**config.mk**
```make
export PLATFORM = ihp-sg13g2
export DESIGN_NAME = node_eject
export DESIGN_NICKNAME = d
export VERILOG_FILES = /design/src/rtl/node_eject.sv
export SDC_FILE = /design/constraint.sdc
export NUM_CORES = 2
export LEC_CHECK = 0
export ABC_AREA = 1
export BUFFER_PORTS_ARGS = -buffer_cell sg13g2_buf_2
export CORE_MARGIN = 20
export CORE_UTILIZATION = 46
export DETAILED_ROUTE_END_ITERATION = 6
export PLACE_DENSITY_LB_ADDON = 0.1
export SLEW_MARGIN = 10
export SYNTH_ARGS = -nofsm -noshare
export SYNTH_HDL_FRONTEND = slang
export SYNTH_SLANG_ARGS = --single-unit
```
**constraint.sdc**
```tcl
create_clock -name clock -period 3.75 [get_ports clock]
set_input_delay 0.375 -clock clock [delete_from_list [all_inputs] [get_ports clock]]
set_output_delay 0.375 -clock clock [all_outputs]
set_load 0.1 [all_outputs]
```
**src/rtl/node_eject.sv**
```systemverilog
// Ejection buffer between the network and a node's core: dest filter,
// FWFT FIFO, drop/misroute accounting and saturating status counters.
module node_eject #(
  parameter int NUMNODES = 8,
  parameter int NODE_ID  = 0,
  parameter int PKT_W    = 576,
  parameter int DEPTH    = 4
) (
  input  logic             clock,
  input  logic             reset,
  input  logic             pkt_in_valid,
  input  logic [PKT_W-1:0] pkt_in,
  output logic             out_valid,
  input  logic             out_ready,
  output logic [PKT_W-1:0] out_pkt,
  output logic             almost_full,
  output logic [15:0]      rx_count,
  output logic [15:0]      drop_count,
  output logic [15:0]      misroute_count,
  output logic             misroute_err,
  output logic [7:0]       last_src
);

  localparam int AW = $clog2(DEPTH);
  localparam logic [7:0] ID = 8'(NODE_ID);
  localparam logic [AW:0] FULL_OCC = (AW+1)'(DEPTH);
  localparam logic [AW:0] AF_OCC = (AW+1)'(DEPTH - 1);
  localparam logic [15:0] SAT = 16'hFFFF;

  if (DEPTH < 2 || (DEPTH & (DEPTH - 1)) != 0) begin : g_bad_depth
    $error("node_eject: DEPTH must be a power of two >= 2");
  end
  if (NODE_ID < 0 || NODE_ID >= NUMNODES) begin : g_bad_id
    $error("node_eject: NODE_ID out of range");
  end

  logic [PKT_W-1:0] mem [DEPTH];
  logic [AW-1:0] rd_ptr;
  logic [AW-1:0] wr_ptr;
  logic [AW:0] occ;

  logic hit;
  logic miss;
  logic full;
  logic pop;
  logic push;
  logic drop;

  assign hit  = pkt_in_valid && (pkt_in[7:0] == ID);
  assign miss = pkt_in_valid && (pkt_in[7:0] != ID);
  assign full = (occ == FULL_OCC);
  assign pop  = out_valid && out_ready;
  // A pop frees the head slot on the same edge, so a full buffer still takes the packet
  assign push = hit && (!full || pop);
  assign drop = hit && full && !pop;

  assign out_valid   = (occ != '0);
  assign almost_full = (occ >= AF_OCC);
  assign out_pkt     = mem[rd_ptr];

  always_ff @(posedge clock) begin
    if (push && !reset) begin
      mem[wr_ptr] <= pkt_in;
    end
  end

  always_ff @(posedge clock) begin
    if (reset) begin
      rd_ptr         <= '0;
      wr_ptr         <= '0;
      occ            <= '0;
      rx_count       <= '0;
      drop_count     <= '0;
      misroute_count <= '0;
      misroute_err   <= 1'b0;
      last_src       <= '0;
    end else begin
      if (push) begin
        wr_ptr   <= wr_ptr + 1'b1;
        last_src <= pkt_in[15:8];
        if (rx_count != SAT) rx_count <= rx_count + 16'd1;
      end
      if (pop) begin
        rd_ptr <= rd_ptr + 1'b1;
      end
      if (push && !pop) begin
        occ <= occ + 1'b1;
      end else if (pop && !push) begin
        occ <= occ - 1'b1;
      end
      if (drop && drop_count != SAT) begin
        drop_count <= drop_count + 16'd1;
      end
      if (miss) begin
        misroute_err <= 1'b1;
        if (misroute_count != SAT) misroute_count <= misroute_count + 16'd1;
      end
    end
  end

endmodule

```
## Word level (Yosys, flattened, before mapping)

Memory sizes are Yosys's and may differ from the RTL's. A register that Yosys moved wholly into a read port is not among the register bits.
Cells that the tools add are included.

- Bits in registers: 64
- RAM bits: 2304
- Bits of input ports: 580
- Memories: 1
- Memory bits (read-only): 0
- Output and inout port bits: 635
- Latch bits: 0

Memories:

| memory | depth | bits a word | read ports | clocked after memory_dff | write ports | line | source |
|---|---|---|---|---|---|---|---|
| mem | 4 | 576 | 1 | 1 | 1 | 37 | `logic [PKT_W-1:0] mem [DEPTH];` |

- Multipliers: 0
- Divide/modulo/power cells: 0
- Mux-type cells: 6
- Add/subtract/negate cells: 7
- Bitwise gates (word level): 0
- Equal/unequal tests: 4
- Reductions and logical operators: 21
- Shift operators: 0
- Order comparisons: 1

Operators by type and width:

| cell | number |
|---|---|
| adder 16 x 1 -> 16 bit (second input constant) | 3 |
| != test 16 bit (second input constant) | 3 |
| logical AND 1 bit | 10 |
| logical NOT 8 bit | 1 |
| nonzero test 8 bit | 1 |
| two-way mux 3 bit | 2 |
| adder 2 x 1 -> 2 bit (second input constant) | 2 |
| logical NOT 1 bit | 4 |
| two-way mux 2 bit | 2 |
| AND reduction 2 bit | 2 |
| adder 3 x 1 -> 3 bit (second input constant) | 1 |
| == test 3 bit (second input constant) | 1 |
| greater-or-equal comparator 3 x 2 -> 1 bit (second input constant) | 1 |
| nonzero test 3 bit | 1 |
| subtractor 3 x 1 -> 3 bit (second input constant) | 1 |
| two-way mux 1 bit | 2 |
| nonzero test 2 bit | 1 |
| logical OR 1 bit | 1 |

## Longest topological paths before layout

- Word-level depth: 8
- Mapped depth: 19
- Mapped depth without buffers: 15

## Least setup slack after synthesis

Ideal clock, no wire load.

- Kind: register to register
- From: register misroute_count[0]
- To: register misroute_count[10]
- Period minus slack after synthesis: 2.023 ns
- Path slack: 1.727 ns
- Path buffers: 4
- Setup time: 0.126 ns
- Arrival: 1.897 ns
- Stages on the path, launching flop included: 19
- Required time: 3.624 ns
- Cells stage by stage: dfrbpq_1 -> nand2_2 -> nor2_2 -> nand2_2 -> nor2_2 -> nand2_2 -> nor2_2 -> nand2_2 -> nor2_2 -> nand3_1 -> nor2b_2 -> buf_8 -> nand4_1 -> buf_4 -> nand2_2 -> buf_8 -> buf_16 -> nand2_1 -> a21oi_1

- Cells in the longest elaborated chain, start to end: 2
- Elaborated cells on any way between the ends: 3
- Those cells by class: add/sub (1); eq/ne (1); reduce/logical (1)

Ends and longest elaborated chain:

| item | line | source |
|---|---|---|
| start: declaration | 19 | `output logic [15:0] misroute_count,` |
| start signal: assignment | 96 | `if (misroute_count != SAT) misroute_count <= misroute_count + 16'd1;` |
| parallel branches: the longest is 2 deep, another holds adder 16 x 1 -> 16 bit | - |  |

Parallel ways; which one is timed is not known.
A chain may end at the register's enable or synchronous reset.

==> flow_metrics.env <==
export IMPL_status="complete, but fails checks"
export IMPL_violations="fanout limit"
export IMPL_io_buffer_count=1214
export IMPL_worst_path_max_fanout=8
export IMPL_slowest_stage="dfrbpq_1"
export IMPL_vdd_drop_max_v=0.0165
export IMPL_yosysUniqueCellTypes=30
export IMPL_final_cell_area_mm2=0.262
export IMPL_fin_crit_ps=3220
export IMPL_synth_common_cells="3494 x nand2_1, 2370 x dfrbpq_1, 2291 x o21ai_1"
export IMPL_synth_most_common_cell="nand2_1"
export IMPL_path_class="reg -> out"
export IMPL_fin_util_pct=62.8
export IMPL_clockBufferDepth=4
export IMPL_switchingPower_mw=16.0
export IMPL_syn_to_final_growth_pct=35.3
export IMPL_rows=170
export IMPL_netlist_instances=11700
export IMPL_p_leak_nw=11700
export IMPL_cts_sinks=2370
export IMPL_sw_frac_of_total_pct=22.8
export IMPL_vias_per_cell=5.68
export IMPL_cts_max_level=6
export IMPL_clock_latency_ps=470
export IMPL_fmax_mhz=310
export IMPL_cts_made_buffers=378
export IMPL_firstDrtPassIters=5
export IMPL_synthTopCellsByArea="dfrbpq_1 60%, nand2_1 13%, o21ai_1 11%, a21oi_1 5.6%, a22oi_1 3.2%"
export IMPL_cts_tree="done"
export IMPL_drive_above_1_share_pct=10.4
export IMPL_power_density_mw_per_mm2=268
export IMPL_worstPathCellList="buf_8, buf_2, buf_1, buf_1, buf_1, buf_1, buf_1, buf_1, a21oi_1, a22oi_1, buf_2"
export IMPL_yosysTopAreaCellShare_pct=60.0
export IMPL_finalSetupViolations=0
export IMPL_grt_overflow_total=0
export IMPL_drt_iter0_drc=5100
export IMPL_root_buffer="buf_16"
export IMPL_postRouteAntennaNets=0
export IMPL_ios=1215
export IMPL_fanout_violations=2
export IMPL_combPwrFrac_pct=17.3
export IMPL_postPlaceCellArea_mm2=0.239
export IMPL_wl_per_cell_um=29.4
export IMPL_vias=93300
export IMPL_grt_pass1_wl_um=709000
export IMPL_ys_warn_count=1
export IMPL_drv_slew=0
export IMPL_synth_flop_cell="dfrbpq_1"
export IMPL_hp_class="in -> reg"
export IMPL_drc=0
export IMPL_slowest_delay_ps=380
export IMPL_ys_ff_latch=2370
export IMPL_crit_top_cell="buf_1"
export IMPL_hpwl_um=388000
export IMPL_place_gp_congestion=0.575
export IMPL_synth_area_leader_cell="dfrbpq_1"
export IMPL_die_w_um=689
export IMPL_fin_skew_ps=12.7
export IMPL_p_int_mw=54.1
export IMPL_seq_power_share_pct=49.4
export IMPL_grt_use_total_pct=12.6
export IMPL_nets=17000
export IMPL_path_clk_slew_ps=20
export IMPL_hold_ws_ps=179
export IMPL_crit_path_start_kind="flop"
export IMPL_final_hold_viol_count=0
export IMPL_grt_setup_unrepaired="false"
export IMPL_cp_required_ps=3380
export IMPL_finalSetupTns_ps=0
export IMPL_initial_core_util_pct=46.4
export IMPL_worstSetupEndpointType="primary output"
export IMPL_worst_slew_pin_slew_ps=507
export IMPL_antenna_found_initial=2
export IMPL_p_clk_share_pct=33.4
export IMPL_syn_area_mm2=0.194
export IMPL_ys_seq_area_share_pct=60.0
export IMPL_core_mm2=0.417
export IMPL_dp_slack_ps=652
export IMPL_fp_dieH_um=689
export IMPL_fin_crit_sh_pct=86.0
export IMPL_worst_path_buf_inv=9
export IMPL_grt_max_degree=17
export IMPL_crit_family="buffers and inverters"
export IMPL_maxCapViolCount=0
export IMPL_wirelength_um=483000
export IMPL_setup_slack_ps=525
export IMPL_synth_avg_cell_area_um2=16.5
export IMPL_num_tap_cells=0
export IMPL_maxSlewHeadroom_pct=79.8
export IMPL_dieArea_mm2=0.474
export IMPL_worst_ep_arrival_time_ps=2850
export IMPL_grt_pass1_vias=94800
-- per-stage QoR --
stage          total power [mW]  std cells
3_3_place_gp               46.7      15700
6_report                   70.2      16400
4_1_cts                    70.3      16400
3_5_place_dp               46.8      15700
2_1_floorplan              41.0      14100
5_1_grt                    71.9      16400
-- power groups by stage --
stage          clock network (mW)  logic [mW]  registers [mW]
3_5_place_dp                    0        11.8            34.9
6_report                     23.4        12.1            34.6
5_1_grt                      24.4        12.8            34.6
3_3_place_gp                    0        11.8            34.9
4_1_cts                      23.6        12.1            34.6
2_1_floorplan                   0        6.15            34.9
-- worst min-delay path, cell delays in order --
cell     delay (ps)
buf_2            60
inv_1            90
o21ai_1          80
-- placed cells by master, fill, tap and decap left out, types with 7 or more instances in the layout --
master,instances
dlygate4sd3_1,289
inv_1,621
buf_16,832
nor2b_1,40
buf_8,10
nand2_2,7
nor3_1,17
nand3_1,26
a21oi_1,1197
tiehi,2370
dfrbpq_1,2370
nand2_1,3494
a22oi_1,578
nor2_1,47
buf_1,1333
o21ai_1,2291
buf_2,831
buf_4,17
xnor2_1,7
-- flip-flops by register name, indices dropped and copies added, names as in the netlist, named ones only --
name	flops
rx_count	16
wr_ptr	2
misroute_err	1
misroute_count	16
occ	3
drop_count	16
last_src	8
rd_ptr	2
mem	2304
-- final timing paths --
check                   start            to  slack [ps]  cells past startpoint
setup reg to reg       occ[0]   mem[1][300]        1330                     11
setup / recovery         flop  out_pkt[476]         530                     11
hold reg to reg     mem[2][6]     mem[2][6]         270                      1
hold / removal    pkt_in[569]   mem[2][569]         180                      3
-- area by class of cell --
class / instances / area [µm²]
Tie cell: 2370 / 17200
Timing Repair Buffer: 2910 / 41900
Antenna cell: 6 / 32.7
Multi-Input combinational cell: 7738 / 65000
Inverter: 626 / 3420
Fill cell: 20700 / 155000
Clock buffer: 402 / 18200
Sequential cell: 2370 / 116000
-- routing by layer --
metal	up-vias	GRT usage, %	share of wire [%]	routed length [µm]
Metal5	-	0.0388	0.13	648
Metal2	43200	28.9	50	239000
Metal1	48000	-	-	-
Metal4	22	0.231	3.1	15100
Metal3	2039	21.7	47	228000
-- what timing repair did --
item | CTS | global route
setup buffers | 0 | 0
endpoints found under the hold margin | 967 | 1
setup endpoints to repair | 2 | 0
hold buffers | 288 | 1
resized for setup | 1 | 0
-- logic make-up after synthesis --
| logic type | after synthesis | synth area share [%] |
|---|---|---|
| simple gates | 3660 | 13.9 |
| xor+xnor | 10 | 0.0750 |
| compound gates | 4068 | 19.6 |
| flops | 2370 | 60.0 |
| other cells | 1 | 0.00375 |
| buf+inv | 1597 | 6.43 |
Note: power is estimated with default switching activity, not from simulation.
